--- config.mk ---
export PLATFORM = ihp-sg13g2
export DESIGN_NAME = bridge_router_flat
export DESIGN_NICKNAME = d
export VERILOG_FILES = /design/src/rtl/bridge_router_pkg.sv /design/src/rtl/bridge_router_if.sv /design/src/rtl/bridge_router_addr_decode.sv /design/src/rtl/bridge_router.sv /design/src/flat_wrapper.sv
export SDC_FILE = /design/constraint.sdc
export NUM_CORES = 1
export LEC_CHECK = 0
export ABC_CLOCK_PERIOD_IN_PS = 1330
export BUFFER_PORTS_ARGS = -buffer_cell sg13g2_buf_2
export CORE_MARGIN = 20
export CORE_UTILIZATION = 25
export DETAILED_ROUTE_END_ITERATION = 8
export PLACE_DENSITY = 0.48
export SYNTH_ARGS = -nofsm -noshare
export SYNTH_HDL_FRONTEND = slang
export SYNTH_SLANG_ARGS = --single-unit
--- constraint.sdc ---
create_clock -name clk_74a -period 1.33 [get_ports clk_74a]
set_input_delay 0.133 -clock clk_74a [delete_from_list [all_inputs] [get_ports clk_74a]]
set_output_delay 0.133 -clock clk_74a [all_outputs]
set_load 0.02 [all_outputs]
--- src/rtl/bridge_router_pkg.sv ---
// Shared types for the APF bridge router: address ranges, leaf index and the
// read-tracker entry carried down the return pipe.
package pocket;

    typedef struct packed {
        logic [31:0] from_addr;
        logic [31:0] to_addr;
    } bridge_addr_range_t;

    typedef logic [3:0] leaf_idx_t;

    typedef struct packed {
        logic      valid;
        leaf_idx_t idx;
        logic      unmapped;
    } trk_entry_t;

    localparam logic [31:0]        BRIDGE_UNMAPPED_DEFAULT = 32'hDEAD_BEEF;
    localparam int                 BRIDGE_MAX_LEAVES       = 16;
    localparam bridge_addr_range_t BRIDGE_RANGE_DEFAULT    = '{from_addr: 32'hFFFF_0000,
                                                               to_addr:   32'hFFFF_00FF};

endpackage

--- src/rtl/bridge_router_if.sv ---
// Host-side bridge bus: address, one-cycle write/read strobes, write data and
// the registered read return.
interface bridge_router_if;

    logic [31:0] host_addr;
    logic        host_wr;
    logic [31:0] host_wr_data;
    logic        host_rd;
    logic [31:0] host_rd_data;

    modport master (
        output host_addr, host_wr, host_wr_data, host_rd,
        input  host_rd_data
    );

    modport slave (
        input  host_addr, host_wr, host_wr_data, host_rd,
        output host_rd_data
    );

endinterface

--- src/rtl/bridge_router_addr_decode.sv ---
// Combinational inclusive-range address decoder; on overlap the lowest leaf
// index wins.
module bridge_addr_decode
    import pocket::*;
#(
    parameter int                 NUM_LEAVES              = 6,
    parameter bridge_addr_range_t ADDR_RANGES [NUM_LEAVES] = '{default: BRIDGE_RANGE_DEFAULT}
) (
    input  logic [31:0]           addr,
    output logic                  hit,
    output leaf_idx_t             idx,
    output logic [NUM_LEAVES-1:0] sel
);

    // NOTE: every output gets a default before the loops so no latch is inferred.
    always_comb begin
        hit = 1'b0;
        idx = '0;
        // Scan downwards so the lowest matching leaf is the last one to win.
        for (int i = NUM_LEAVES - 1; i >= 0; i--) begin
            if (addr >= ADDR_RANGES[i].from_addr && addr <= ADDR_RANGES[i].to_addr) begin
                hit = 1'b1;
                idx = leaf_idx_t'(i);
            end
        end
        sel = '0;
        for (int i = 0; i < NUM_LEAVES; i++) begin
            sel[i] = hit && (idx == leaf_idx_t'(i));
        end
    end

endmodule

--- src/rtl/bridge_router.sv ---
// Registered APF bridge router: forwards host strobes to the decoded leaf,
// pipes read returns back in order and logs unmapped/illegal accesses.
module bridge_router
    import pocket::*;
#(
    parameter int                 NUM_LEAVES               = 6,
    parameter bridge_addr_range_t ADDR_RANGES [NUM_LEAVES] = '{default: BRIDGE_RANGE_DEFAULT},
    parameter logic               ENDIAN_LITTLE            = 1'b0,
    parameter int                 RD_LATENCY               = 1,
    parameter logic [31:0]        UNMAPPED_DATA            = BRIDGE_UNMAPPED_DEFAULT
) (
    input  logic                        clk_74a,
    input  logic                        reset_n,
    bridge_router_if.slave              host,
    output logic                        bridge_endian_little,
    output logic [31:0]                 leaf_addr,
    output logic [31:0]                 leaf_wr_data,
    output logic [NUM_LEAVES-1:0]       leaf_wr,
    output logic [NUM_LEAVES-1:0]       leaf_rd,
    input  logic [NUM_LEAVES-1:0][31:0] leaf_rd_data,
    output logic [15:0]                 unmapped_count,
    output logic [31:0]                 last_unmapped_addr
);

    if (NUM_LEAVES < 1 || NUM_LEAVES > BRIDGE_MAX_LEAVES) begin : g_bad_num_leaves
        $error("bridge_router: NUM_LEAVES=%0d outside 1..16", NUM_LEAVES);
    end
    if (RD_LATENCY < 1 || RD_LATENCY > 4) begin : g_bad_rd_latency
        $error("bridge_router: RD_LATENCY=%0d outside 1..4", RD_LATENCY);
    end
    for (genvar g = 0; g < NUM_LEAVES; g++) begin : g_range_chk
        if (ADDR_RANGES[g].from_addr > ADDR_RANGES[g].to_addr) begin : g_bad_range
            $error("bridge_router: leaf %0d has from_addr > to_addr", g);
        end
    end

    assign bridge_endian_little = ENDIAN_LITTLE;

    logic                  dec_hit;
    leaf_idx_t             dec_idx;
    logic [NUM_LEAVES-1:0] dec_sel;

    bridge_addr_decode #(
        .NUM_LEAVES  (NUM_LEAVES),
        .ADDR_RANGES (ADDR_RANGES)
    ) u_decode (
        .addr (host.host_addr),
        .hit  (dec_hit),
        .idx  (dec_idx),
        .sel  (dec_sel)
    );

    // A simultaneous write+read is illegal: the write wins and the access is logged.
    logic any_strobe, rd_only, log_unmapped;
    assign any_strobe   = host.host_wr || host.host_rd;
    assign rd_only      = host.host_rd && !host.host_wr;
    assign log_unmapped = any_strobe && (!dec_hit || (host.host_wr && host.host_rd));

    trk_entry_t  s1_entry;
    trk_entry_t  trk [RD_LATENCY];
    trk_entry_t  head;
    logic [31:0] head_data;

    assign head = trk[RD_LATENCY-1];

    always_comb begin
        head_data = UNMAPPED_DATA;
        if (!head.unmapped) begin
            for (int i = 0; i < NUM_LEAVES; i++) begin
                if (head.idx == leaf_idx_t'(i)) head_data = leaf_rd_data[i];
            end
        end
    end

    // NOTE: sequential state uses non-blocking assignments so every register
    // samples pre-edge values, which is what makes the tracker shift correctly.
    always_ff @(posedge clk_74a) begin
        if (!reset_n) begin
            leaf_addr    <= '0;
            leaf_wr_data <= '0;
            leaf_wr      <= '0;
            leaf_rd      <= '0;
        end else begin
            if (any_strobe) begin
                leaf_addr    <= host.host_addr;
                leaf_wr_data <= host.host_wr_data;
            end
            leaf_wr <= (host.host_wr && dec_hit) ? dec_sel : '0;
            leaf_rd <= (rd_only && dec_hit) ? dec_sel : '0;
        end
    end

    // NOTE: the tracker is a handful of flops, not a RAM, so it is fully reset;
    // that is what drops an in-flight read on reset.
    always_ff @(posedge clk_74a) begin
        if (!reset_n) begin
            s1_entry          <= '0;
            for (int i = 0; i < RD_LATENCY; i++) trk[i] <= '0;
            host.host_rd_data <= '0;
        end else begin
            s1_entry <= '{valid: rd_only, idx: dec_idx, unmapped: !dec_hit};
            trk[0]   <= s1_entry;
            for (int i = 1; i < RD_LATENCY; i++) trk[i] <= trk[i-1];
            if (head.valid) host.host_rd_data <= head_data;
        end
    end

    always_ff @(posedge clk_74a) begin
        if (!reset_n) begin
            unmapped_count     <= '0;
            last_unmapped_addr <= '0;
        end else if (log_unmapped) begin
            if (unmapped_count != 16'hFFFF) unmapped_count <= unmapped_count + 16'd1;
            last_unmapped_addr <= host.host_addr;
        end
    end

endmodule

--- src/flat_wrapper.sv ---
// flat-port wrapper written by rule: the top's interface ports become plain ports
module bridge_router_flat import pocket::*;
#(
    parameter int                 NUM_LEAVES               = 6,
    parameter bridge_addr_range_t ADDR_RANGES [NUM_LEAVES] = '{default: BRIDGE_RANGE_DEFAULT},
    parameter logic               ENDIAN_LITTLE            = 1'b0,
    parameter int                 RD_LATENCY               = 1,
    parameter logic [31:0]        UNMAPPED_DATA            = BRIDGE_UNMAPPED_DEFAULT
)
  (clk_74a, reset_n, bridge_endian_little, leaf_addr, leaf_wr_data, leaf_wr, leaf_rd, leaf_rd_data, unmapped_count, last_unmapped_addr, host_host_addr, host_host_wr, host_host_wr_data, host_host_rd, host_host_rd_data);
  bridge_router_if host_i ();
  input  logic clk_74a;
  input  logic reset_n;
  output logic bridge_endian_little;
  output logic [31:0] leaf_addr;
  output logic [31:0] leaf_wr_data;
  output logic [NUM_LEAVES-1:0] leaf_wr;
  output logic [NUM_LEAVES-1:0] leaf_rd;
  input  logic [NUM_LEAVES-1:0][31:0] leaf_rd_data;
  output logic [15:0] unmapped_count;
  output logic [31:0] last_unmapped_addr;
  input wire logic [$bits(host_i.host_addr)-1:0] host_host_addr;
  input wire logic [$bits(host_i.host_wr)-1:0] host_host_wr;
  input wire logic [$bits(host_i.host_wr_data)-1:0] host_host_wr_data;
  input wire logic [$bits(host_i.host_rd)-1:0] host_host_rd;
  output wire logic [$bits(host_i.host_rd_data)-1:0] host_host_rd_data;
  assign host_i.host_addr = host_host_addr;
  assign host_i.host_wr = host_host_wr;
  assign host_i.host_wr_data = host_host_wr_data;
  assign host_i.host_rd = host_host_rd;
  assign host_host_rd_data = host_i.host_rd_data;
  bridge_router #(.NUM_LEAVES(NUM_LEAVES), .ADDR_RANGES(ADDR_RANGES), .ENDIAN_LITTLE(ENDIAN_LITTLE), .RD_LATENCY(RD_LATENCY), .UNMAPPED_DATA(UNMAPPED_DATA)) u_core (.clk_74a(clk_74a), .reset_n(reset_n), .host(host_i), .bridge_endian_little(bridge_endian_little), .leaf_addr(leaf_addr), .leaf_wr_data(leaf_wr_data), .leaf_wr(leaf_wr), .leaf_rd(leaf_rd), .leaf_rd_data(leaf_rd_data), .unmapped_count(unmapped_count), .last_unmapped_addr(last_unmapped_addr));
endmodule
==> metrics, run 1 <==
status=complete, but fails checks; failing checks=max-fanout violations; first-pass GRT wire length=48900 um; Period Utilization, post-route=93.4%; post-place setup slack=-0.157 ns; crit path launch=host_host_addr[23]; clk slew on worst S/H paths=0.03 ns; Clock power frac=41.2%; worst path bufs/invs=5; FF-to-FF Start=u_core.unmapped_count[6]; clock buffer depth=3; Overflow after GRT=0; final setup margin=0.0880 ns; sw frac=17.6%; Max-slew headroom=84.1%; number of global-route vias before repair=6688; DIE WIDTH=258 um; placed cells=1135; TritonCTS Buffers=49; Skew-Pair Late Insertion Delay=0.36 ns; routability congestion estimate=0.522; Yosys warning total=1; Mapped Cells=684; Vias/cell=4.86; DP Area=15700 um^2; Port Buf Inserts=245; post-synthesis register bit count=150; Design Area, Final=18600 um^2; WP data required=1.57 ns; critical path, cell by cell=dlygate4sd3_1 > buf_2 > nand4_1 > nor2_2 > nand4_1 > buf_2 > a21oi_2 > buf_4 > buf_1 > a221oi_1; critical path endpoint category=flip-flop; largest net degree at the start of global routing=17; # DRC=0; Worst Clk Skew=0.00631 ns; CP peak stage delay=0.34 ns; combinational share of power=7.9%; GR Util All Layers=6.54%; maximum fanout along the worst path=7; die height=258 um; count of final hold-check violations=0; pins over their fanout limit=1; final net count=1527; H-tree depth=5; Sw Pwr=2.22 mW; Floorplan Core Area=47000 um^2; hold path cells=4; Root Driver=buf_8; Slew @ Worst Pin=0.400 ns; initial antenna violation count=0; Starting Density=25.3%; VDD IR max=17.9 mV; f_max=805 MHz; CTS tree=built; Site Rows=57; clk sinks=150; Power Internal=10.4 mW; R2R cell count=6; final wirelength=33400 um; Seq pwr share=50.9%; power density cells=678 nW/um^2; Hold WS=0.0347 ns; max_cap viols=0; Worst Min Path Start=host_host_addr[12]; syn avg cell area=17.4 um^2; Netlist cell types=32; TritonRoute pass-1 iters=4; DR iter-0 viols=178; Layout Cells excl Fill=1275; diode count=0; Tapcells=0; DP Wirelength=26700 um; CP startpoint kind=primary input; most frequent cells in the layout=buf_2 (259), dfrbpq_1 (150), tiehi (150); Hold WC Path Type=in2reg; Area growth, synth to finish=56.3%; DRT antenna net count=0; layout cell share with drive strength beyond 1=26.0%; Tmin final=1.24 ns; post-synthesis sequential area ratio=61.8%; RSZ-0062 raised after global routing=no; CP Depth=10; CP arrival=1.48 ns; Final Max Tran Viols=0; Setup CP Type=in2reg; final setup vio count=0; wire length per cell=26.2 um; Die ar.=66600 um^2; CP delay by family, top=buffers and inverters; most common cell after layout, fill and taps aside=buf_2; LEAKAGE=1890 nW; vias=6201; num ports=417; synthesized area=11900 um^2; CP max stage cell=dlygate4sd3_1
==> worst paths after layout <==
check / endpoint / slack, ns
worst min register to register: u_core.trk[0][0] / 0.26
worst min-delay path: u_core.leaf_addr[12] / 0.03
worst max register to register: u_core.unmapped_count[12] / 0.09
worst max-delay path: u_core.last_unmapped_addr[18] / 0.09
==> Yosys cell counts <==
master	number	share of area, %
dfrbpq_1	150	62
nand2_1	132	8.1
a21oi_1	125	9.5
buf_1	50	3.0
inv_1	48	2.2
o21ai_1	46	3.5
nor2_1	41	2.5
and2_1	19	1.4
nand4_1	9	0.82
a22oi_1	8	0.73
mux2_1	7	1.1
buf_8	6	1.2
nand3_1	5	0.38
nor3_1	5	0.38
nor4_1	4	0.37
or3_1	4	0.43
a221oi_1	3	0.37
buf_4	3	0.37
a21oi_2	2	0.24
and4_1	2	0.24
buf_2	2	0.15
nor2_2	2	0.18
or2_1	2	0.15
a21o_1	1	0.11
and2_2	1	0.091
and3_1	1	0.11
nand2_2	1	0.091
nand3b_1	1	0.11
nor2b_1	1	0.076
nor4_2	1	0.18
tiehi	1	0.061
tielo	1	0.061
==> worst min-delay path: stages <==
cell and delay, ns:
buf_2 0.07, and2_1 0.08, a21oi_1 0.05, nor2_1 0.03
==> layer usage <==
| metal | vias to the layer above | wire, um | GRT usage, % |
|---|---|---|---|
| Metal1 | 3403 | - | - |
| Metal2 | 2747 | 17500 | 15.6 |
| Metal3 | 51 | 15500 | 11.0 |
| Metal4 | 0 | 351 | 0 |
| Metal5 | - | 0 | 0 |
==> area by class of cell <==
type	instances	area (um^2)
flip-flops and latches	150	7350
inverters	48	261
clock buffers	49	1500
repair buffers	434	4520
multi-input cells	423	3730
tie cells	161	1170
fillers	3006	28400
clock inverters	10	54.4
==> registers in the layout, indices dropped and copies added, names as in the netlist <==
| name | cells |
|---|---|
| u_core.host.host_rd_data | 32 |
| u_core.last_unmapped_addr | 32 |
| u_core.leaf_addr | 32 |
| u_core.leaf_wr_data | 32 |
| u_core.unmapped_count | 16 |
| u_core.s1_entry | 2 |
| u_core.trk | 2 |
| u_core.leaf_rd | 1 |
| u_core.leaf_wr | 1 |
==> kinds of logic (layout without fill, tap and decap cells) <==
logic type | count (synthesis) | count (layout) | synth area share [%]
buffers and inverters | 109 | 541 | 6.95
and+or+nand+nor | 231 | 231 | 15.6
AOI/OAI and AO/OA | 185 | 185 | 14.5
other | 2 | 161 | 0.122
DFF | 150 | 150 | 61.8
muxes | 7 | 7 | 1.07
==> per-stage QoR <==
step	util (%)	TNS, ns	total power [mW]
6_report	39.6	0	12.6
3_5_place_dp	33.4	-5.56	7.33
3_3_place_gp	33.4	-6.14	7.32
4_1_cts	39.5	0	12.8
5_1_grt	39.6	0	13.1
2_1_floorplan	-	0	6.88
==> power by group through the flow <==
| stage | Sequential (mW) | Combinational, mW | Clock [mW] |
|---|---|---|---|
| finish | 6.42 | 0.998 | 5.19 |
| global route | 6.43 | 1.10 | 5.54 |
| CTS | 6.42 | 1.01 | 5.33 |
| detailed placement | 6.47 | 0.859 | 0 |
| global placement | 6.46 | 0.859 | 0 |
| floorplan | 6.57 | 0.304 | 0 |
==> repair_timing <==
item	4_1_cts	5_1_grt
endpoints found under the setup margin	0	43
hold endpoints to repair	90	0
resized for setup	0	3
hold buffers	80	0
setup buffers	0	1
Power figures use the tool's default switching activity.
==> inputs of run 2 (changes only) <==
--- a/config.mk
+++ b/config.mk
@@ -5,12 +5,12 @@
 export SDC_FILE = /design/constraint.sdc
 export NUM_CORES = 1
 export LEC_CHECK = 0
-export ABC_CLOCK_PERIOD_IN_PS = 1330
+export ABC_CLOCK_PERIOD_IN_PS = 1100
 export BUFFER_PORTS_ARGS = -buffer_cell sg13g2_buf_2
 export CORE_MARGIN = 20
 export CORE_UTILIZATION = 25
 export DETAILED_ROUTE_END_ITERATION = 8
-export PLACE_DENSITY = 0.48
+export PLACE_DENSITY = 0.49
 export SYNTH_ARGS = -nofsm -noshare
 export SYNTH_HDL_FRONTEND = slang
 export SYNTH_SLANG_ARGS = --single-unit
==> constraint.sdc (replaced) <==
create_clock -name clk_74a -period 1.1 [get_ports clk_74a]
set_input_delay 0.11 -clock clk_74a [delete_from_list [all_inputs] [get_ports clk_74a]]
set_output_delay 0.11 -clock clk_74a [all_outputs]
set_load 0.02 [all_outputs]
==> run 2 against run 1 <==
- the flow finishes with violations (max-fanout violations, negative setup slack)
- die area is the same
- global-route usage increased by 0.40 points
- sequential share of layout area down 1.3 points
- cell area rose by 3.5%
- flip-flop and latch count did not move
- non-clock buffer count grew 51
- first-iteration DRC count grew 25%
- via count grew 3.2%
- critical endpoint is now u_core.unmapped_count[13]
==> metrics, run 2 (same netlist as run 1, synthesis figures left out) <==
status=complete, but fails checks; final setup vio count=5 (+5); max_cap viols=0 (unchanged); f_max=900 MHz; RSZ-0062 raised after global routing=yes; placed cells=1168 (+2.9%); clk slew on worst S/H paths=0.03 ns (about the same); clk sinks=150 (unchanged); Clock power frac=41.1% (about the same); Sw Pwr=2.71 mW (+22%); WP data required=1.34 ns (-0.23 ns); final wirelength=35200 um (+5.4%); Die ar.=66600 um^2 (unchanged); Tmin final=1.11 ns; CP startpoint kind=flip-flop; wire length per cell=26.5 um (+1.2%); number of global-route vias before repair=6853 (+2.5%); # DRC=0 (unchanged); Design Power=15.3 mW (+22%); num ports=417 (unchanged); vias=6398 (+3.2%); DR iter-0 viols=222 (+25%); Site Rows=57 (unchanged); power density cells=797 nW/um^2 (+18%); die height=258 um (unchanged); VDD IR max=11.6 mV (-35%); final core utilization=41.0% (+1.4 points); final net count=1578 (+3.3%); DP Wirelength=27400 um (+2.9%); routability congestion estimate=0.521 (about the same); post-place setup slack=-0.300 ns (-0.142 ns); failing checks=max-fanout violations, negative setup slack; Root Driver=buf_8; Slew @ Worst Pin=0.210 ns (-0.190 ns); DIE WIDTH=258 um (unchanged); Port Buf Inserts=245 (unchanged); multi-input combinational cell area=3760 um^2 (+0.78%); Skew-Pair Late Insertion Delay=0.37 ns (about the same); Setup CP Type=reg2reg; GR Util All Layers=6.94% (+0.40 points); DRT antenna net count=0 (unchanged); LEAKAGE=1860 nW (-1.7%); Seq pwr share=50.6% (-0.3 points); Worst Clk Skew=0.00404 ns (-0.00227 ns); Layout Cells excl Fill=1328 (+4.2%); pins over their fanout limit=1 (unchanged); register area=7360 um^2 (+0.20%); combinational share of power=8.2% (+0.3 points); Vias/cell=4.82 (-0.94%); Overflow after GRT=0 (unchanged); Max-slew headroom=91.6% (+7.6 points); filler instances=2973 (-1.1%); first-pass GRT wire length=51200 um (+4.8%); Tapcells=0 (unchanged); Floorplan Core Area=47000 um^2 (unchanged); final setup margin=-0.0116 ns (-0.0996 ns); sw frac=17.7% (+0.072 points); TritonRoute pass-1 iters=4 (unchanged); diode count=0 (unchanged); most common cell after layout, fill and taps aside=buf_2; TritonCTS Buffers=49 (unchanged); largest net degree at the start of global routing=17 (unchanged); Power Internal=12.6 mW (+22%); Area growth, synth to finish=61.7%; Period Utilization, post-route=101%; H-tree depth=5 (unchanged); count of final hold-check violations=0 (unchanged); maximum fanout along the worst path=5 (-2); clock buffer depth=3 (unchanged); Hold WC Path Type=in2reg; initial antenna violation count=0 (unchanged); critical path endpoint category=flip-flop; most frequent cells in the layout=buf_2 (265), tiehi (150), dfrbpq_1 (142); CTS tree=built; Starting Density=25.3% (unchanged); Final Max Tran Viols=0 (unchanged); CP arrival=1.35 ns (-0.13 ns); layout cell share with drive strength beyond 1=26.8% (+0.85 points); worst reg2reg setup slack=-0.01 ns (-0.10 ns)
run 2: changes by cell type in the layout (fill, tap and decap cells not counted), sizes merged:
cell,before,now
buf,403,447
dlygate4sd3,80,89
run 2: layout make-up:
type | count | area share [%]
Tie cell | 161 | 6.07
Sequential cell | 150 | 38.3
Clock inverter | 10 | 0.283
Timing Repair Buffer | 485 | 26.6
Multi-Input combinational cell | 423 | 19.6
Inverter | 48 | 1.36
Clock buffer | 51 | 7.89
run 2: repair_timing:
item                       in CTS  in global routing
hold endpoints to repair       99                  0
hold buffers                   89                  0
setup endpoints to repair       7                 16
resized for setup               2                 15
pin swaps                       8                 16
setup buffers                   5                  7
run 2: routing by layer:
metal	vias up	routed length [um]	global-route usage, %
Metal2	2864	19200	17.4
Metal1	3486	-	-
Metal3	48	15400	11.0
Metal4	0	569	0
Metal5	-	0	0
run 2: critical path: stages (launching register included):
cell and delay, ns:
dfrbpq_1 0.18, nand4_1 0.17, nor2_2 0.10, and2_2 0.15, buf_1 0.08, nand3_1 0.09
or3_1 0.15, a21oi_1 0.07
run 2: metrics by stage:
stage / hold slack (ns) / TNS (ns) / instance area, um^2
floorplan: 0.208 / -0.269 / 13100
global placement: 0.253 / -12.03 / 16000
detailed placement: 0.254 / -11.81 / 16000
CTS: 0.00702 / -0.124 / 19100
global route: 0.0147 / -1.21 / 19200
finish: 0.0265 / -0.0264 / 19200
run 2: worst paths after layout:
path | from | endpoint | cells after the start
max | u_core.unmapped_count[6] | u_core.unmapped_count[13] | 7
min | host_host_addr[12] | u_core.leaf_addr[12] | 4
max reg2reg | u_core.unmapped_count[6] | u_core.unmapped_count[13] | 7
min reg2reg | u_core.s1_entry[0] | u_core.trk[0][0] | 1
run 2: power by group through the flow:
| stage | Sequential (mW) | Combinational [mW] | Clock, mW |
|---|---|---|---|
| floorplan | 7.95 | 0.368 | 0 |
| global placement | 7.82 | 1.07 | 0 |
| detailed placement | 7.83 | 1.08 | 0 |
| CTS | 7.77 | 1.27 | 6.49 |
| global route | 7.78 | 1.39 | 6.76 |
| finish | 7.76 | 1.26 | 6.31 |
==> inputs of run 3 (changes only) <==
--- a/config.mk
+++ b/config.mk
@@ -5,12 +5,13 @@
 export SDC_FILE = /design/constraint.sdc
 export NUM_CORES = 1
 export LEC_CHECK = 0
+export ABC_AREA = 1
 export ABC_CLOCK_PERIOD_IN_PS = 1100
 export BUFFER_PORTS_ARGS = -buffer_cell sg13g2_buf_2
 export CORE_MARGIN = 20
 export CORE_UTILIZATION = 25
 export DETAILED_ROUTE_END_ITERATION = 8
-export PLACE_DENSITY = 0.49
+export PLACE_DENSITY = 0.5
 export SYNTH_ARGS = -nofsm -noshare
 export SYNTH_HDL_FRONTEND = slang
 export SYNTH_SLANG_ARGS = --single-unit
==> run 3 against run 2 <==
- the flow still finishes with violations (max-fanout violations, negative setup slack)
- hold slack got worse by 0.00097 ns
- die area decreased by 1.5%
- first-iteration DRC count decreased by 7.2%
- synthesized area decreased by 1.7%
- critical endpoint is now u_core.unmapped_count[7]
- clock skew increased by 0.0041 ns
- register-to-register slack got worse by 0.39 ns
- combinational power increased by 5%
- synthesized cell count decreased by 0.44%
- fmax decreased by 26%
- routed wire length decreased by 5.0%
- sequential share of layout area increased by 0.17 points
==> metrics, run 3 <==
failing checks=max-fanout violations, negative setup slack; power density cells=809 nW/um^2 (+1.5%); post-synthesis sequential area ratio=62.8% (+1.1 points); complex-gate fraction of the synthesized area=19.4% (+4.9 points); Tmin final=1.51 ns (+0.395 ns); Slew @ Worst Pin=0.209 ns (-0.000950 ns); LEAKAGE=1800 nW (-3.1%); status=complete, but fails checks; VDD IR max=19.0 mV (+64%); Simple-Gate Fraction of Synth Area=6.36% (-9.3 points); WP data required=1.35 ns (about the same); CP arrival=1.75 ns (+0.40 ns); Root Driver=buf_8; Starting Density=25.6% (+0.23 points); DRT antenna net count=0 (unchanged); f_max=664 MHz (-26%); count of final hold-check violations=0 (unchanged); TritonCTS Buffers=49 (unchanged); Vias/cell=4.70 (-2.4%); largest family of logic cells by synthesized area=compound AO/OA/AOI/OAI gates; final setup margin=-0.406 ns (-0.395 ns); Yosys warning total=1 (unchanged); first-pass GRT wire length=48800 um (-4.8%); syn avg cell area=17.2 um^2 (-1.3%); DIE WIDTH=256 um (-0.73%); Setup CP Type=reg2reg; number of global-route vias before repair=6724 (-1.9%); filler instances=2824 (-5.0%); # DRC=0 (unchanged); GR Util All Layers=6.60% (-0.34 points); Synth top area share=62.8% (+1.1 points); post-synthesis register bit count=150 (unchanged); Hold WS=0.0255 ns (-0.000966 ns); Mapped Cells=681 (-0.44%); vias=6233 (-2.6%); Final Max Tran Viols=0 (unchanged); critical path endpoint category=flip-flop; final net count=1575 (-0.19%); diode count=0 (unchanged); Skew-Pair Late Insertion Delay=0.37 ns (about the same); clock buffer depth=3 (unchanged); Area growth, synth to finish=63.7%; hold path cells=4 (unchanged); maximum fanout along the worst path=8 (+3); Design Power=15.5 mW (+1.0%); die height=256 um (-0.73%); mux cell area share after synthesis=0% (-1.1 points); Site Rows=56 (-1.8%); num ports=417 (unchanged); CP startpoint kind=flip-flop; TritonRoute pass-1 iters=4 (unchanged); R2R cell count=13 (+6); ys flop type=dfrbpq_1; Post-Route Setup TNS=-5.86 ns (-5.83 ns); wire length per cell=25.2 um (-4.8%); Floorplan Core Area=45700 um^2 (-2.6%); synth cell count leaders=dfrbpq_1 (150), inv_1 (140), a21oi_1 (131), o21ai_1 (105), buf_1 (47); RSZ-0062 raised after global routing=yes; Netlist cell types=28 (-13%); Max-slew headroom=91.7% (about the same); final setup vio count=16 (+11); pins over their fanout limit=1 (unchanged); layout cell share with drive strength beyond 1=28.9% (+2.1 points); Worst Clk Skew=0.00816 ns (+0.00412 ns); largest net degree at the start of global routing=17 (unchanged); clk slew on worst S/H paths=0.03 ns (about the same); cell taking the most area after synthesis=dfrbpq_1; XOR/XNOR share of the synthesized area=0.497% (+0.50 points); synthesized area=11700 um^2 (-1.7%); H-tree depth=5 (unchanged); Hold WC Path Type=in2reg; final wirelength=33400 um (-5.0%); Tapcells=0 (unchanged); DP Wirelength=26000 um (-5.4%); CTS tree=built; initial antenna violation count=0 (unchanged); synth top area cells=dfrbpq_1 (63%), a21oi_1 (10%), o21ai_1 (8.1%); DR iter-0 viols=206 (-7.2%); routability congestion estimate=0.565 (+8.3%); Port Buf Inserts=245 (unchanged); most frequent cell after synthesis=dfrbpq_1; max_cap viols=0 (unchanged); most common cell after layout, fill and taps aside=buf_2; Overflow after GRT=0 (unchanged); clk sinks=150 (unchanged); most frequent cells in the layout=buf_2 (260), tiehi (150), inv_1 (147); Period Utilization, post-route=137% (+36 points); Die ar.=65700 um^2 (-1.5%)
run 3: changes by cell type after synthesis, sizes merged, moves of 4 or more:
cell | before | now
a21oi | 127 | 134
and2 | 20 | 0
or3 | 4 | 0
o21ai | 46 | 105
nand2 | 133 | 34
buf | 61 | 53
nor2 | 43 | 20
inv | 48 | 141
mux2 | 7 | 0
run 3: area by class of cell:
| class | count | area [um^2] | area share (%) |
|---|---|---|---|
| clock inverter | 10 | 54.4 | 0.284 |
| inverter | 141 | 778 | 4.07 |
| tie | 161 | 1170 | 6.10 |
| sequential | 150 | 7360 | 38.4 |
| multi-input combinational | 335 | 3190 | 16.7 |
| clock buffer | 51 | 1520 | 7.93 |
| timing repair buffer | 477 | 5070 | 26.5 |
run 3: per-layer routing:
layer   up-vias  routed length, um  track usage, %
Metal1     3428                  -               -
Metal2     2773              17300            15.3
Metal3       30              16000            11.5
Metal4        2                110               0
Metal5        -                 32               0
run 3: per-stage QoR:
step           util, %  area, um^2  instances  setup slack, ns
4_1_cts           41.2       18800       1318           -0.402
5_1_grt           41.9       19100       1325           -0.559
6_report          41.9       19100       1325           -0.406
2_1_floorplan        -       12900        840           -0.397
3_3_place_gp      34.8       15900       1170           -0.441
3_5_place_dp      34.8       15900       1170           -0.464
run 3: kinds of logic after synthesis:
group           count (synthesis)
compound gates                247
xor+xnor                        4
flops                         150
simple gates                   84
buf+inv                       194
other cells                     2
run 3: timing repair:
item                       4_1_cts  5_1_grt
resized for setup               12       27
setup endpoints to repair       38       46
hold endpoints to repair        84        6
setup buffers                   14        3
hold buffers                    74        5
pin swaps                        3        7
run 3: worst paths after layout:
kind	start	end	slack [ns]
setup / recovery	u_core.unmapped_count[1]	u_core.unmapped_count[7]	-0.41
setup reg to reg	u_core.unmapped_count[1]	u_core.unmapped_count[7]	-0.41
hold / removal	host_host_addr[11]	u_core.last_unmapped_addr[11]	0.03
hold reg to reg	u_core.s1_entry[5]	u_core.trk[0][1]	0.25
run 3: critical path: stages, from the launching register on:
cell and delay [ns]:
dfrbpq_2 0.18, nand2_2 0.06, nor3_2 0.09, nand4_1 0.17, nor3_2 0.13, nand4_1 0.11
buf_2 0.11, nor3_2 0.10, nand3_1 0.09, buf_4 0.11, buf_16 0.08, nand2_2 0.04
nand2_1 0.05, nor2b_1 0.07
run 3: power by group:
| group | switching, mW | total (mW) | internal, mW |
|---|---|---|---|
| clock | 2.01 | 6.37 | 4.36 |
| combinational | 0.716 | 1.32 | 0.603 |
| sequential | 0.0934 | 7.80 | 7.70 |
| total | 2.82 | 15.5 | 12.7 |
